<file path="src/rtl/uart_tx_param.sv">
// Parameterised UART transmitter with a one-entry holding buffer and per-frame config.
// The serial line advances one bit per en tick; config is latched with each word.
module uart_tx_param #(
    parameter int unsigned DATA_W = 8
) (
    input  logic              clk,
    input  logic              nReset,
    input  logic              en,
    input  logic [DATA_W-1:0] data,
    input  logic              valid,
    output logic              ready,
    input  logic [3:0]        cfgBits,
    input  logic [1:0]        cfgParity,
    input  logic              cfgStop,
    output logic              out,
    output logic              busy,
    output logic              done
);

    typedef enum logic [2:0] {StIdle, StStart, StData, StParity, StStop} state_e;

    state_e            state_q, state_d;
    logic              buf_full_q, buf_full_d;
    logic [DATA_W-1:0] buf_data_q, buf_data_d;
    logic [3:0]        buf_bits_q, buf_bits_d;
    logic [1:0]        buf_par_q, buf_par_d;
    logic              buf_stop_q, buf_stop_d;
    logic [DATA_W-1:0] shift_q, shift_d;
    logic [3:0]        cnt_q, cnt_d;
    logic              par_en_q, par_en_d;
    logic              par_bit_q, par_bit_d;
    logic              stop2_q, stop2_d;
    logic              out_q, out_d;
    logic              done_q, done_d;

    logic [3:0]        bits_clamped;
    logic [DATA_W-1:0] par_mask;
    logic              buf_par_bit;
    logic              capture;
    logic              last_stop;
    logic              load;

    always_comb begin
        if (cfgBits < 4'd5) begin
            bits_clamped = 4'd5;
        end else if (32'(cfgBits) > DATA_W) begin
            bits_clamped = 4'(DATA_W);
        end else begin
            bits_clamped = cfgBits;
        end
    end

    // Mask wraps to all-ones when buf_bits_q == DATA_W.
    assign par_mask    = (DATA_W'(1) << buf_bits_q) - DATA_W'(1);
    assign buf_par_bit = (^(buf_data_q & par_mask)) ^ (buf_par_q == 2'b10);

    assign capture   = valid && !buf_full_q;
    assign last_stop = (state_q == StStop) && (cnt_q == 4'd1);
    assign load      = en && buf_full_q && ((state_q == StIdle) || last_stop);

    always_ff @(posedge clk) begin
        if (!nReset) begin
            state_q    <= StIdle;
            buf_full_q <= 1'b0;
            buf_data_q <= '0;
            buf_bits_q <= 4'd0;
            buf_par_q  <= 2'b00;
            buf_stop_q <= 1'b0;
            shift_q    <= '0;
            cnt_q      <= 4'd0;
            par_en_q   <= 1'b0;
            par_bit_q  <= 1'b0;
            stop2_q    <= 1'b0;
            out_q      <= 1'b1;
            done_q     <= 1'b0;
        end else begin
            state_q    <= state_d;
            buf_full_q <= buf_full_d;
            buf_data_q <= buf_data_d;
            buf_bits_q <= buf_bits_d;
            buf_par_q  <= buf_par_d;
            buf_stop_q <= buf_stop_d;
            shift_q    <= shift_d;
            cnt_q      <= cnt_d;
            par_en_q   <= par_en_d;
            par_bit_q  <= par_bit_d;
            stop2_q    <= stop2_d;
            out_q      <= out_d;
            done_q     <= done_d;
        end
    end

    always_comb begin
        state_d = state_q;
        if (en) begin
            unique case (state_q)
                StIdle:   if (buf_full_q) state_d = StStart;
                StStart:  state_d = StData;
                StData:   if (cnt_q == 4'd1) state_d = par_en_q ? StParity : StStop;
                StParity: state_d = StStop;
                StStop:   if (cnt_q == 4'd1) state_d = buf_full_q ? StStart : StIdle;
                default:  state_d = StIdle;
            endcase
        end
    end

    always_comb begin
        buf_full_d = buf_full_q;
        buf_data_d = buf_data_q;
        buf_bits_d = buf_bits_q;
        buf_par_d  = buf_par_q;
        buf_stop_d = buf_stop_q;
        shift_d    = shift_q;
        cnt_d      = cnt_q;
        par_en_d   = par_en_q;
        par_bit_d  = par_bit_q;
        stop2_d    = stop2_q;
        out_d      = out_q;
        done_d     = en && last_stop;

        if (capture) begin
            buf_full_d = 1'b1;
            buf_data_d = data;
            buf_bits_d = bits_clamped;
            buf_par_d  = cfgParity;
            buf_stop_d = cfgStop;
        end

        if (en) begin
            unique case (state_q)
                StData: begin
                    if (cnt_q != 4'd1) begin
                        cnt_d = cnt_q - 4'd1;
                    end else if (!par_en_q) begin
                        cnt_d = stop2_q ? 4'd2 : 4'd1;
                    end
                end
                StParity: cnt_d = stop2_q ? 4'd2 : 4'd1;
                StStop:   if (cnt_q != 4'd1) cnt_d = cnt_q - 4'd1;
                default:  ;
            endcase

            // Entering or staying in DATA both emit the current LSB.
            unique case (state_d)
                StStart: out_d = 1'b0;
                StData: begin
                    out_d   = shift_q[0];
                    shift_d = shift_q >> 1;
                end
                StParity: out_d = par_bit_q;
                default:  out_d = 1'b1;
            endcase
        end

        if (load) begin
            buf_full_d = 1'b0;
            shift_d    = buf_data_q;
            cnt_d      = buf_bits_q;
            par_en_d   = ^buf_par_q;
            par_bit_d  = buf_par_bit;
            stop2_d    = buf_stop_q;
        end
    end

    assign ready = !buf_full_q;
    assign busy  = (state_q != StIdle);
    assign out   = out_q;
    assign done  = done_q;

endmodule

</file>
<file path="config.mk">
export PLATFORM = asap7
export DESIGN_NAME = uart_tx_param
export DESIGN_NICKNAME = d
export VERILOG_FILES = /design/src/rtl/uart_tx_param.sv
export SDC_FILE = /design/constraint.sdc
export NUM_CORES = 1
export LEC_CHECK = 0
export BUFFER_PORTS_ARGS = -buffer_cell BUFx4_ASAP7_75t_R
export CAP_MARGIN = 0
export CORE_ASPECT_RATIO = 0.9
export CORE_MARGIN = 2.5
export CORE_UTILIZATION = 50
export CORNER = TC
export CTS_CLUSTER_SIZE = 8
export DETAILED_ROUTE_END_ITERATION = 10
export PLACE_DENSITY = 0.75
export SKIP_LAST_GASP = 1
export SLEW_MARGIN = 20
export SYNTH_ARGS = -nofsm -noshare
export SYNTH_HDL_FRONTEND = slang
export SYNTH_SLANG_ARGS = --single-unit
</file>
<file path="constraint.sdc">
# times in ps, capacitances in fF
create_clock -name clk -period 510 [get_ports clk]
set_input_delay 0 -clock clk [delete_from_list [all_inputs] [get_ports clk]]
set_output_delay 0 -clock clk [all_outputs]
set_load 0.5 [all_outputs]
</file>
<file path="asap7_excerpts/config.mk">
# Some lines of asap7/config.mk
# A value set with ?= is a default, which the design's own settings replace.
export DONT_USE_CELLS          = *x1p*_ASAP7* *xp*_ASAP7*
export DONT_USE_CELLS          += SDF* ICG*
export IO_PLACER_H             ?= M4
export IO_PLACER_V             ?= M5
export PLACE_DENSITY ?= 0.60
export MIN_ROUTING_LAYER       ?= M2
export MIN_CLK_ROUTING_LAYER   ?= M4
export MAX_ROUTING_LAYER       ?= M7
</file>
<file path="asap7_excerpts/tech.lef">
# Some lines of asap7/lef/asap7_tech_1x_201209.lef
LAYER M1
  TYPE ROUTING ;
  DIRECTION VERTICAL ;
  PITCH 0.036 ;
  WIDTH 0.018 ;
END M1
LAYER M2
  TYPE ROUTING ;
  DIRECTION HORIZONTAL ;
  WIDTH 0.018 ;
  PITCH 0.045 0.036 ;
END M2
LAYER M3
  TYPE ROUTING ;
  DIRECTION VERTICAL ;
  PITCH 0.036 ;
  WIDTH 0.018 ;
END M3
LAYER M4
  TYPE ROUTING ;
  DIRECTION HORIZONTAL ;
  PITCH 0.048 ;
  WIDTH 0.024 ;
END M4
LAYER M5
  TYPE ROUTING ;
  DIRECTION VERTICAL ;
  PITCH 0.048 ;
  WIDTH 0.024 ;
END M5
LAYER M6
  TYPE ROUTING ;
  DIRECTION HORIZONTAL ;
  PITCH 0.064 ;
  WIDTH 0.032 ;
END M6
LAYER M7
  TYPE ROUTING ;
  DIRECTION VERTICAL ;
  PITCH 0.064 ;
  WIDTH 0.032 ;
  TYPE ROUTING ;
  DIRECTION VERTICAL ;
END M7
# Some lines of asap7/lef/asap7sc7p5t_28_R_1x_220121a.lef
SITE asap7sc7p5t
  CLASS CORE ;
  SIZE 0.054 BY 0.270 ;
END asap7sc7p5t
</file>
<file path="asap7_excerpts/setRC.tcl">
# Some lines of asap7/setRC.tcl
# Resistance in kohm and capacitance in fF, per um of wire. Final timing uses extracted values instead.
set_layer_rc -layer M2 -resistance 4.62311E-02 -capacitance 1.84542E-01
set_layer_rc -layer M3 -resistance 3.63251E-02 -capacitance 1.53955E-01
set_layer_rc -layer M4 -resistance 2.03083E-02 -capacitance 1.89434E-01
set_layer_rc -layer M5 -resistance 1.93005E-02 -capacitance 1.71593E-01
set_layer_rc -layer M6 -resistance 1.18619E-02 -capacitance 1.76146E-01
set_layer_rc -layer M7 -resistance 1.25311E-02 -capacitance 1.47030E-01
set_wire_rc -signal -resistance 3.23151E-02 -capacitance 1.73323E-01
set_wire_rc -clock -resistance 5.13971E-02 -capacitance 1.44549E-01
</file>
<file path="asap7_excerpts/cells.lib">
/* An excerpt, not the whole library; the values are those that the flow read. It holds, for a
   selection of cell families, the type with the most instances after synthesis of the first run.
   Some cells of the worst setup path after synthesis of the first run are included. Some of that
   path's arcs have their delay table, in full. Where several tables fit an arc's edges, the slowest
   sets its delay; tables that set no delay on this path are left out. The other tables are samples,
   cut to their first index points. Units and nominal conditions, the same in each file, are given
   once. Everything else is left out. */
/* asap7/lib/NLDM/asap7sc7p5t_AO_RVT_TT_nldm_211120.lib.gz */
library (asap7sc7p5t_AO_RVT_TT_nldm_211120) {
  delay_model : table_lookup;
  capacitive_load_unit (1,ff);
  leakage_power_unit : "1pW";
  time_unit : "1ps";
  voltage_unit : "1V";
  nom_temperature : 25;
  nom_voltage : 0.7;
  operating_conditions (PVT_0P7V_25C) {
    process : 1;
    temperature : 25;
    voltage : 0.7;
  }
  lu_table_template (delay_template_7x7_x1) {
    variable_1 : input_net_transition;
    variable_2 : total_output_net_capacitance;
  }
  cell (AO32x2_ASAP7_75t_R) {
    area : 0.13122;
    pin (Y) {
      direction : output;
      function : "(A1 * A2 * A3) + (B1 * B2)";
      max_capacitance : 92.16;
      timing () {
        related_pin : "A3";
        timing_sense : positive_unate;
        timing_type : combinational;
        when : "(A1 * A2 * !B1 * !B2)";
        cell_rise (delay_template_7x7_x1) {
          index_1 ("5, 10, 20, 40, 80, 160, 320");
          index_2 ("1.44, 2.88, 5.76, 11.52, 23.04, 46.08, 92.16");
          values ( \
            "28.1736, 32.3348, 39.2722, 51.5111, 74.7071, 120.428, 211.569", \
            "29.1983, 33.3578, 40.2905, 52.5446, 75.7444, 121.474, 212.617", \
            "30.9944, 35.1571, 42.091, 54.3386, 77.5514, 123.272, 214.417", \
            "34.3064, 38.3945, 45.3879, 57.661, 80.8726, 126.581, 217.777", \
            "39.4018, 43.6942, 50.7356, 63.0362, 86.3276, 132.047, 223.196", \
            "46.8856, 51.434, 58.6163, 71.2037, 94.5438, 140.5, 231.583", \
            "56.7925, 61.681, 69.2705, 82.0482, 105.478, 151.322, 242.836" \
          );
        }
      }
    }
    pin (A1) {
      direction : input;
      capacitance : 0.508399;
    }
    pin (A2) {
      direction : input;
      capacitance : 0.416656;
    }
    pin (A3) {
      direction : input;
      capacitance : 0.463995;
    }
    pin (B1) {
      direction : input;
      capacitance : 0.444464;
    }
    pin (B2) {
      direction : input;
      capacitance : 0.401344;
    }
  }
}
/* asap7/lib/NLDM/asap7sc7p5t_OA_RVT_TT_nldm_211120.lib.gz */
library (asap7sc7p5t_OA_RVT_TT_nldm_211120) {
  cell (OA211x2_ASAP7_75t_R) {
    area : 0.11664;
    leakage_power () {
      value : 158.446;
    }
    pin (Y) {
      direction : output;
      function : "(A1 * B * C) + (A2 * B * C)";
      max_capacitance : 92.16;
    }
    pin (A1) {
      direction : input;
      capacitance : 0.488092;
    }
    pin (A2) {
      direction : input;
      capacitance : 0.516908;
    }
    pin (B) {
      direction : input;
      capacitance : 0.393812;
    }
    pin (C) {
      direction : input;
      capacitance : 0.404454;
    }
  }
}
/* asap7/lib/NLDM/asap7sc7p5t_SEQ_RVT_TT_nldm_220123.lib */
library (asap7sc7p5t_SEQ_RVT_TT_nldm_220123) {
  lu_table_template (delay_template_7x7) {
    variable_1 : input_net_transition;
    variable_2 : total_output_net_capacitance;
  }
  power_lut_template (passive_power_template_7x1) {
    variable_1 : input_transition_time;
  }
  cell (DFFHQNx1_ASAP7_75t_R) {
    area : 0.2916;
    leakage_power () {
      value : 229.737;
    }
    pin (QN) {
      direction : output;
      function : "IQN";
      max_capacitance : 46.08;
      timing () {
        related_pin : "CLK";
        timing_sense : non_unate;
        timing_type : rising_edge;
        cell_fall (delay_template_7x7) {
          index_1 ("5, 10, 20, 40, 80, 160, 320");
          index_2 ("0.72, 1.44, 2.88, 5.76, 11.52, 23.04, 46.08");
          values ( \
            "45.3965, 50.6291, 58.9449, 71.3712, 92.0028, 130.155, 205.035", \
            "47.1353, 52.3665, 60.6831, 73.1098, 93.7363, 131.906, 206.78", \
            "50.4067, 55.6394, 63.9543, 76.3841, 97.0178, 135.181, 210.049", \
            "56.0443, 61.2689, 69.5821, 82.014, 102.663, 140.816, 215.688", \
            "63.7522, 69.0054, 77.3232, 89.7627, 110.403, 148.556, 223.446", \
            "74.2208, 79.4393, 87.7537, 100.194, 120.85, 159.017, 233.905", \
            "88.24, 93.4425, 101.744, 114.199, 134.848, 173.039, 247.907" \
          );
        }
      }
    }
    pin (CLK) {
      direction : input;
      capacitance : 0.474736;
      internal_power () {
        when : "(!D * !QN)";
        fall_power (passive_power_template_7x1) {
          index_1 ("5, 10, 20");
          values ( \
            "0.573837, 0.570405, 0.564506" \
          );
        }
      }
    }
    pin (D) {
      direction : input;
      capacitance : 0.558822;
    }
    ff (IQN,IQNN) {
      clocked_on : "CLK";
      next_state : "!D";
    }
  }
}
/* asap7/lib/NLDM/asap7sc7p5t_SIMPLE_RVT_TT_nldm_211120.lib.gz */
library (asap7sc7p5t_SIMPLE_RVT_TT_nldm_211120) {
  lu_table_template (delay_template_7x7_x1) {
    variable_1 : input_net_transition;
    variable_2 : total_output_net_capacitance;
  }
  cell (AND2x4_ASAP7_75t_R) {
    area : 0.1458;
    pin (Y) {
      direction : output;
      function : "(A * B)";
      max_capacitance : 184.32;
      timing () {
        related_pin : "A";
        timing_sense : positive_unate;
        timing_type : combinational;
        cell_fall (delay_template_7x7_x1) {
          index_1 ("5, 10, 20, 40, 80, 160, 320");
          index_2 ("2.88, 5.76, 11.52, 23.04, 46.08, 92.16, 184.32");
          values ( \
            "19.2919, 22.3736, 27.6542, 37.3684, 56.2823, 93.8755, 168.938", \
            "21.0385, 24.1266, 29.4089, 39.1253, 58.0468, 95.6436, 170.705", \
            "24.7494, 27.8549, 33.1097, 42.8362, 61.7515, 99.3478, 174.413", \
            "31.4456, 34.5488, 39.899, 49.642, 68.5522, 106.17, 181.228", \
            "40.9609, 44.3947, 49.9435, 59.8441, 78.7816, 116.308, 191.364", \
            "54.641, 58.378, 64.2611, 74.2872, 93.2623, 130.94, 205.854", \
            "73.4681, 77.7705, 84.2527, 94.7185, 113.777, 151.309, 226.454" \
          );
        }
      }
    }
    pin (A) {
      direction : input;
      capacitance : 1.02282;
    }
    pin (B) {
      direction : input;
      capacitance : 0.986417;
    }
  }
  cell (NAND2x1_ASAP7_75t_R) {
    area : 0.08748;
    leakage_power () {
      value : 91.2355;
    }
    pin (Y) {
      direction : output;
      function : "(!A) + (!B)";
      max_capacitance : 46.08;
    }
    pin (A) {
      direction : input;
      capacitance : 0.990183;
    }
    pin (B) {
      direction : input;
      capacitance : 0.990331;
    }
  }
}
</file>
### The excerpt's cells in the synthesized netlist of the first run

Instances and area:

| cell type | number | area (um^2) |
|---|---|---|
| NAND2x1 | 37 | 3.237 |
| DFFHQNx1 | 36 | 10.498 |
| OA211x2 | 26 | 3.033 |
| AND2x4 | 3 | 0.437 |
| AO32x2 | 2 | 0.262 |
| types not in the excerpt (34) | 147 | 14.595 |
| all cells | 251 | 32.061 |

### Slew, load and delay along the worst setup path after synthesis of the first run

OpenSTA, ideal clock, no wires.

| launch | value |
|---|---|
| path kind | reg-to-reg |
| launch clock arrival | 0.0 ps |

Arc by arc:

| cell type | pins | edge in and out | input transition (ps) | fanout | load (fF) | arc delay (ps) | arrival at the output (ps) |
|---|---|---|---|---|---|---|---|
| DFFHQNx1 | CLK to QN | rise to fall | 0.0 | 4 | 3.68 | 60.6 | 60.6 |
| AND2x4 | A to Y | fall to fall | 40.0 | 3 | 2.14 | 30.6 | 91.3 |
| AND3x2 | C to Y | fall to fall | 9.5 | 7 | 4.84 | 25.8 | 117.1 |
| AO221x1 | B2 to Y | fall to fall | 20.7 | 1 | 1.20 | 34.2 | 151.2 |
| BUFx6f | A to Y | fall to fall | 15.5 | 6 | 4.54 | 20.9 | 172.2 |
| OR3x2 | A to Y | fall to fall | 9.9 | 3 | 4.02 | 40.5 | 212.7 |
| NAND2x1 | B to Y | fall to rise | 23.4 | 1 | 0.46 | 12.8 | 225.5 |
| AO32x2 | A3 to Y | rise to rise | 15.9 | 1 | 0.56 | 27.7 | 253.2 |

| at the end point | value |
|---|---|
| data arrival time | 253.2 ps |
| required time | 489.7 ps |
| slack | 236.5 ps |

==> flow_metrics.tcl, run 1 <==
set metrics [dict create \
    stdcell_area_um2 37.5 \
    seq_area_frac_synth_pct 32.7 \
    syn_to_final_growth_pct 17.1 \
    grt_pass1_wl_um 986 \
    portBuffers 22 \
    irDropWorstVdd_uv 1300 \
    crit_end "shift_q[4]" \
    max_freq_ghz 3.15 \
    routed_wl_um 593 \
    fin_cells 353 \
    r2r_slack_ps 192 \
    crit_family "compound AO/OA/AOI/OAI gates" \
    die_x_um 13.4 \
    p_total_mw 0.209 \
    placement.cell_area_um2 34.1 \
    cpMaxStageDelayCell "DFFHQNx1" \
    syn_avg_cell_area_um2 0.128 \
    dieArea_um2 169 \
    hold_class "primary input to register" \
    final_layout_size_suffix_gt1_share_pct 46.2 \
    hold_path_depth 4 \
    gr-usage-m4_pct 2.16 \
    grtUsagem2_pct 9.46 \
    required_ps 553 \
    ios 23 \
    skew_ps 5.90 \
    setup_violations 0 \
    clkTransAtPathRegs_ps 37 \
    rr_startpoint "state_q[2]" \
    finalCritPeriodShare_pct 62.3 \
    floorplan.initialDensity_pct 52.5 \
    crit_fanout 14 \
    final_common_cell "BUFx2" \
    period_needed_ps 318 \
    layout_common_cells "BUFx2 (39), NAND2x1 (37), DFFHQNx1 (36)" \
    cts_resized 0 \
    cts_sinks 36 \
    grt_usage_pct 4.39 \
    slew_violations 0 \
    diodes 0 \
    root_buffer "BUFx2" \
    gr-usage-m3_pct 8.46 \
    synth-seq-cells 36 \
    post-cts-setup-buffers 0 \
    r2r-end "shift_q[4]" \
    clk_path_buf_depth 2 \
    rows 27 \
    ant_nets 0 \
    syn_inst 251 \
    rsz0062_at_grt "no" \
    via_per_inst 6.63 \
    ys_warn_count 1 \
    grt_max_degree 37 \
    cpPeakStageDelay_ps 105 \
    path_cells "AO31x2 > AO221x1 > OA31x2 > AND3x1 > AO21x2" \
    drc 0 \
    wire_per_inst_um 1.68 \
    synth_cell_types 39 \
    p_leak_nw 33.2 \
    htreeDepth 2 \
    numCtsBuffers 5 \
    slew_headroom_pct 64.6 \
    hp-start "cfgBits[3]" \
    dpl.cell_count 310 \
    synthFlopType "DFFHQNx1" \
    drt-initial-drc-count 102 \
    crit_buf_inv 0 \
    core_um2 61.0 \
    cp-start-kind "register" \
    crit_cells 5 \
    syn_nets 270 \
    overflow 0 \
    synth_area_um2 32.1 \
    crit_arrival_ps 361 \
    fin_setup_tns_ps 0 \
    die_h_um 12.6 \
    clock_latency_ps 55 \
    top_usage_layer "M2" \
    cts_hold_buffers 32 \
    final_util_pct 61.5 \
    nets 317 \
    gp_congestion 0.544 \
    finalHoldViolCount 0 \
    power_density_nw_per_um2 5580 \
    critPathKind "register to register" \
    first_pass_iters 2 \
    endpoint_kind "register" \
    status "complete, no violations" \
    drv_cap 0 \
    cts_tree "done" \
    dp_hpwl_um 418 \
    synthArstFlopShare_pct 0 \
    cp-startpoint "state_q[2]" \
    r2r_cells 5 \
    grt_pass1_vias 2149 \
    worst_pin_slew_ps 113 \
    vias 2342 \
]
[per-layer routing]
layer	wire length, um	share of wire [%]
M2	240	40
M3	287	48
M5	16	2.7
M4	48	8.1
M6	0	0
M7	0	0
[power breakdown]
group          switching, mW  total (mW)  leakage [nW]  internal, mW
logic                 0.0264      0.0590          24.3        0.0325
registers            0.00890       0.100          8.04        0.0913
clock network         0.0294      0.0503         0.793        0.0209
total                 0.0647       0.209          33.2         0.145
[metrics by stage]
step	setup slack, ps	hold WS [ps]
global route	183	0.305
finish	192	0.342
floorplan	237	10.7
detailed placement	200	37.0
CTS	197	0.0275
global placement	203	37.3
[cells by family (layout without fill, tap and decap cells)]
family / count (synthesis) / count (layout) / share of synthesized area [%]
simple gates: 96 / 96 / 28.5
compound gates: 72 / 72 / 27.3
buf+inv: 42 / 90 / 8.96
flops: 36 / 36 / 32.7
xor+xnor: 5 / 5 / 2.50
[worst min-delay path by stage]
| stage | end | slack, ps |
|---|---|---|
| CTS | buf_bits_q[2] | 0.03 |
| global route | buf_bits_q[2] | 0.3 |
| detailed placement | buf_full_q | 37 |
| global placement | buf_full_q | 37 |
| finish | buf_bits_q[2] | 0.3 |
| floorplan | buf_full_q | 11 |
[synth_stat cells (2+ instances only)]
cell type | count | share of area [%]
AND2x2 | 8 | 2.2
AND2x4 | 3 | 1.4
AND3x1 | 16 | 4.4
AND4x1 | 3 | 0.95
AND4x2 | 2 | 0.73
AO21x1 | 6 | 1.6
AO21x2 | 5 | 1.6
AO32x2 | 2 | 0.82
AOI211x1 | 2 | 1.1
AOI21x1 | 9 | 3.3
AOI221x1 | 2 | 1.3
BUFx2 | 6 | 1.4
BUFx3 | 5 | 1.4
BUFx6f | 6 | 2.7
DFFHQNx1 | 36 | 33
INVx1 | 23 | 3.1
INVx2 | 2 | 0.36
NAND2x1 | 37 | 10
NOR2x1 | 5 | 1.4
NOR3x1 | 4 | 2.0
OA211x2 | 26 | 9.5
OA21x2 | 9 | 2.9
OA31x2 | 2 | 1.4
OAI21x1 | 4 | 1.5
OR2x2 | 3 | 0.82
OR3x1 | 8 | 2.2
OR4x1 | 2 | 0.64
XNOR2x2 | 2 | 1.0
XOR2x2 | 3 | 1.5
[worst min-delay path: stages]
cell and delay [ps]:
BUFx2 13, BUFx4 22, INVx1 8, OA211x2 30
[layout make-up]
cell class / instances / area (um^2)
clock inverters: 1 / 0.0729
fillers: 338 / 23.5
multi-input cells: 173 / 18.7
repair buffers: 57 / 4.94
clock buffers: 7 / 0.642
inverters: 25 / 1.12
well taps: 54 / 1.57
flip-flops and latches: 36 / 10.5
[registers in the layout (all words and copies together), names as in the netlist]
signal,flops
buf_bits_q,4
done,1
buf_full_q,1
buf_data_q,8
state_q,3
cnt_q,4
shift_q,8
out,1
par_en_q,1
stop2_q,1
par_bit_q,1
buf_par_q,2
buf_stop_q,1
Power figures use the tool's default switching activity.
==> run 2: changes to the inputs <==
--- a/config.mk
+++ b/config.mk
@@ -5,6 +5,7 @@
 export SDC_FILE = /design/constraint.sdc
 export NUM_CORES = 1
 export LEC_CHECK = 0
+export ABC_AREA = 1
 export BUFFER_PORTS_ARGS = -buffer_cell BUFx4_ASAP7_75t_R
 export CAP_MARGIN = 0
 export CORE_ASPECT_RATIO = 0.9
@@ -13,7 +14,7 @@
 export CORNER = TC
 export CTS_CLUSTER_SIZE = 8
 export DETAILED_ROUTE_END_ITERATION = 10
-export PLACE_DENSITY = 0.75
+export PLACE_DENSITY = 0.77
 export SKIP_LAST_GASP = 1
 export SLEW_MARGIN = 20
 export SYNTH_ARGS = -nofsm -noshare
==> constraint.sdc (replaced) <==
# times in ps, capacitances in fF
create_clock -name clk -period 285 [get_ports clk]
set_input_delay 0 -clock clk [delete_from_list [all_inputs] [get_ports clk]]
set_output_delay 0 -clock clk [all_outputs]
set_load 0.5 [all_outputs]
==> run 2 against run 1 <==
  * Critical path depth up 4
  * Clock skew decreased by 1.5 ps
  * Fmax increased by 13%
  * Non-clock buffer count is 28 higher
  * Sequential share of layout area fell by 3.6 points
==> flow_metrics.tcl, run 2 <==
set metrics [dict create \
    status "complete, no violations" \
    via_per_inst 6.04 \
    grt_pass1_wl_mm 1.09 \
    cts_tree "done" \
    final_util_pct 66.1 \
    period_needed_ps 280 \
    synthArstFlopShare_pct 0 \
    syn_avg_cell_area_um2 0.120 \
    die_x_um 13.7 \
    m4WireLength_um 59 \
    max_freq_ghz 3.57 \
    crit_top_cell "AOI21x1" \
    switching_power_mw 0.132 \
    htreeDepth 2 \
    syn_inst 284 \
    hold_class "primary input to register" \
    dieArea_um2 175 \
    multi_input_area_um2 20.9 \
    regArea_um2 10.5 \
    grt_usage_pct 4.63 \
    syn_nets 303 \
    power_frac_comb_pct 36.7 \
    yosys.cell_count.top_type "INVx1" \
    finalHoldViolCount 0 \
    clock_latency_ps 52 \
    cp-start-kind "register" \
    required_ps 323 \
    routed_wl_um 681 \
    drc 0 \
    wl_m3_um 351 \
    stdcell_area_um2 43.2 \
    drt-initial-drc-count 40 \
    crit_buf_inv 3 \
    placement.cell_area_um2 38.3 \
    ant_nets 0 \
    synth_area_leaders "DFFHQNx1 (31%), AOI21x1 (8.6%), NAND2x1 (8.0%)" \
    p_total_mw 0.399 \
    fin_cells 423 \
    crit_fanout 4 \
    floorplan.initialDensity_pct 52.0 \
    grt_max_degree 23 \
    drv_cap 0 \
    switching_share_pct 33.1 \
    layout_common_cells "INVx1 (38), BUFx2 (37), DFFHQNx1 (34)" \
    final_layout_size_suffix_gt1_share_pct 43.3 \
    die_h_um 12.8 \
    ys_warn_count 1 \
    cpMaxStageDelayCell "DFFHQNx2" \
    p_leak_nw 39.4 \
    vias 2554 \
    worst_pin_slew_ps 82.9 \
    netlist_top_cells_count "INVx1 (39), DFFHQNx1 (36), NAND2x1 (31), NOR2x1 (26), AOI21x1 (25)" \
    synth_top_area_share_pct 30.9 \
    dp_hpwl_um 491 \
    seq_area_frac_synth_pct 30.9 \
    portBuffers 22 \
    synth_cell_types 30 \
    nets 385 \
    endpoint_kind "register" \
    root_buffer "BUFx2" \
    diodes 0 \
    rsz0062_at_grt "yes" \
    finalCritPeriodShare_pct 98.4 \
    cts_sinks 36 \
    rows 28 \
    first_pass_iters 3 \
    crit_family "simple AND/OR/NAND/NOR gates" \
    pre_cts_ws_ps -3.32 \
    crit_arrival_ps 319 \
    p_int_mw 0.267 \
    synth-seq-cells 36 \
    seqPwrFrac_pct 43.6 \
    wire_per_inst_um 1.61 \
    setup_violations 0 \
    largestRegisters "buf_data_q x8, shift_q x8" \
    hp-start "en" \
    skew_ps 4.38 \
    cpPeakStageDelay_ps 76 \
    setup_ws_ps 4.56 \
    cp-startpoint "state_q[2]" \
    numCtsBuffers 5 \
    rr_startpoint "state_q[2]" \
    critPathKind "register to register" \
    yosysTopAreaCell "DFFHQNx1" \
    core_um2 65.3 \
    wl_m2_um 253 \
    fillers 339 \
    synth_area_um2 34.0 \
    dpl.cell_count 365 \
    irDropWorstVdd_uv 2580 \
    clk_path_buf_depth 2 \
    power_density_nw_per_um2 9230 \
    final_common_cell "INVx1" \
    syn_to_final_growth_pct 27.2 \
    pwr-share-clk_pct 19.7 \
    overflow 0 \
    slew_headroom_pct 74.1 \
    gp_congestion 0.532 \
    ios 23 \
    path_cells "INVx5 > AND3x1 > AOI21x1 > NAND2x2 > INVx1 > AOI21x1 > BUFx3 > NAND2x1 > AOI21x1" \
    slew_violations 0 \
    grt_pass1_vias 2386 \
    clkTransAtPathRegs_ps 32 \
    synthFlopType "DFFHQNx1" \
]
[run 2: changes by cell type after synthesis, moves of 6 or more]
cell	previous run	this run
OAI21x1	4	22
OA21x2	9	20
AOI21x1	9	25
INVx1	23	39
AND3x1	16	6
AO21x1	6	17
NAND2x1	37	31
OA211x2	26	7
NOR2x1	5	26
[run 2: per-layer routing]
metal | vias to the layer above | track usage (%) | share of wire, %
M1 | 1084 | - | -
M3 | 84 | 9.67 | 52
M4 | 12 | 2.10 | 8.7
M6 | 0 | 0 | 0
M2 | 1374 | 9.44 | 37
M7 | - | 0 | 0
M5 | 0 | 1.08 | 2.5
[run 2: timing repair]
item                                   in CTS  in global routing
setup buffers                               1                 18
hold buffers                               30                  0
endpoints found under the hold margin      20                  0
gates resized for setup                     2                  4
pin swaps                                   0                  9
gates cloned                                0                  1
setup endpoints to repair                   4                 13
[run 2: worst reg2reg max path, stage delays in order, from the launching register on]
cell	delay (ps)
DFFHQNx2	76
INVx5	16
AND3x1	42
AOI21x1	23
NAND2x2	25
INVx1	15
AOI21x1	18
BUFx3	27
NAND2x1	12
AOI21x1	12
[run 2: cell families after synthesis]
logic type | count (synthesis) | share of synthesized area [%]
AOI/OAI and AO/OA | 94 | 30.2
and+or+nand+nor | 94 | 27.3
buffers and inverters | 53 | 8.29
DFF | 36 | 30.9
xor gates and xnor gates | 7 | 3.31
[run 2: area by class of cell]
class	count	area share [%]
clock buffer	8	1.45
tap	56	3.78
sequential	36	24.4
inverter	43	4.66
timing repair buffer	85	17.4
multi-input combinational	195	48.4
[run 2: final timing paths]
path	endpoint	slack (ps)	cells past startpoint
min reg2reg	par_bit_q	65	2
max	shift_q[1]	5	9
min	state_q[2]	4	4
max reg2reg	shift_q[1]	5	9
[run 2: power groups by stage]
stage / Combinational, mW / Clock, mW / Sequential (mW)
2_1_floorplan: 0.102 / 0 / 0.180
3_3_place_gp: 0.125 / 0 / 0.180
3_5_place_dp: 0.126 / 0 / 0.181
4_1_cts: 0.134 / 0.0795 / 0.174
5_1_grt: 0.153 / 0.0831 / 0.174
6_report: 0.146 / 0.0785 / 0.174
[run 2: through the flow]
step                hold slack, ps  setup TNS, ps
global route                  4.33          -9.10
global placement              34.8              0
CTS                           3.54              0
detailed placement            35.0          -8.55
floorplan                     10.8          -53.9
finish                        4.35              0
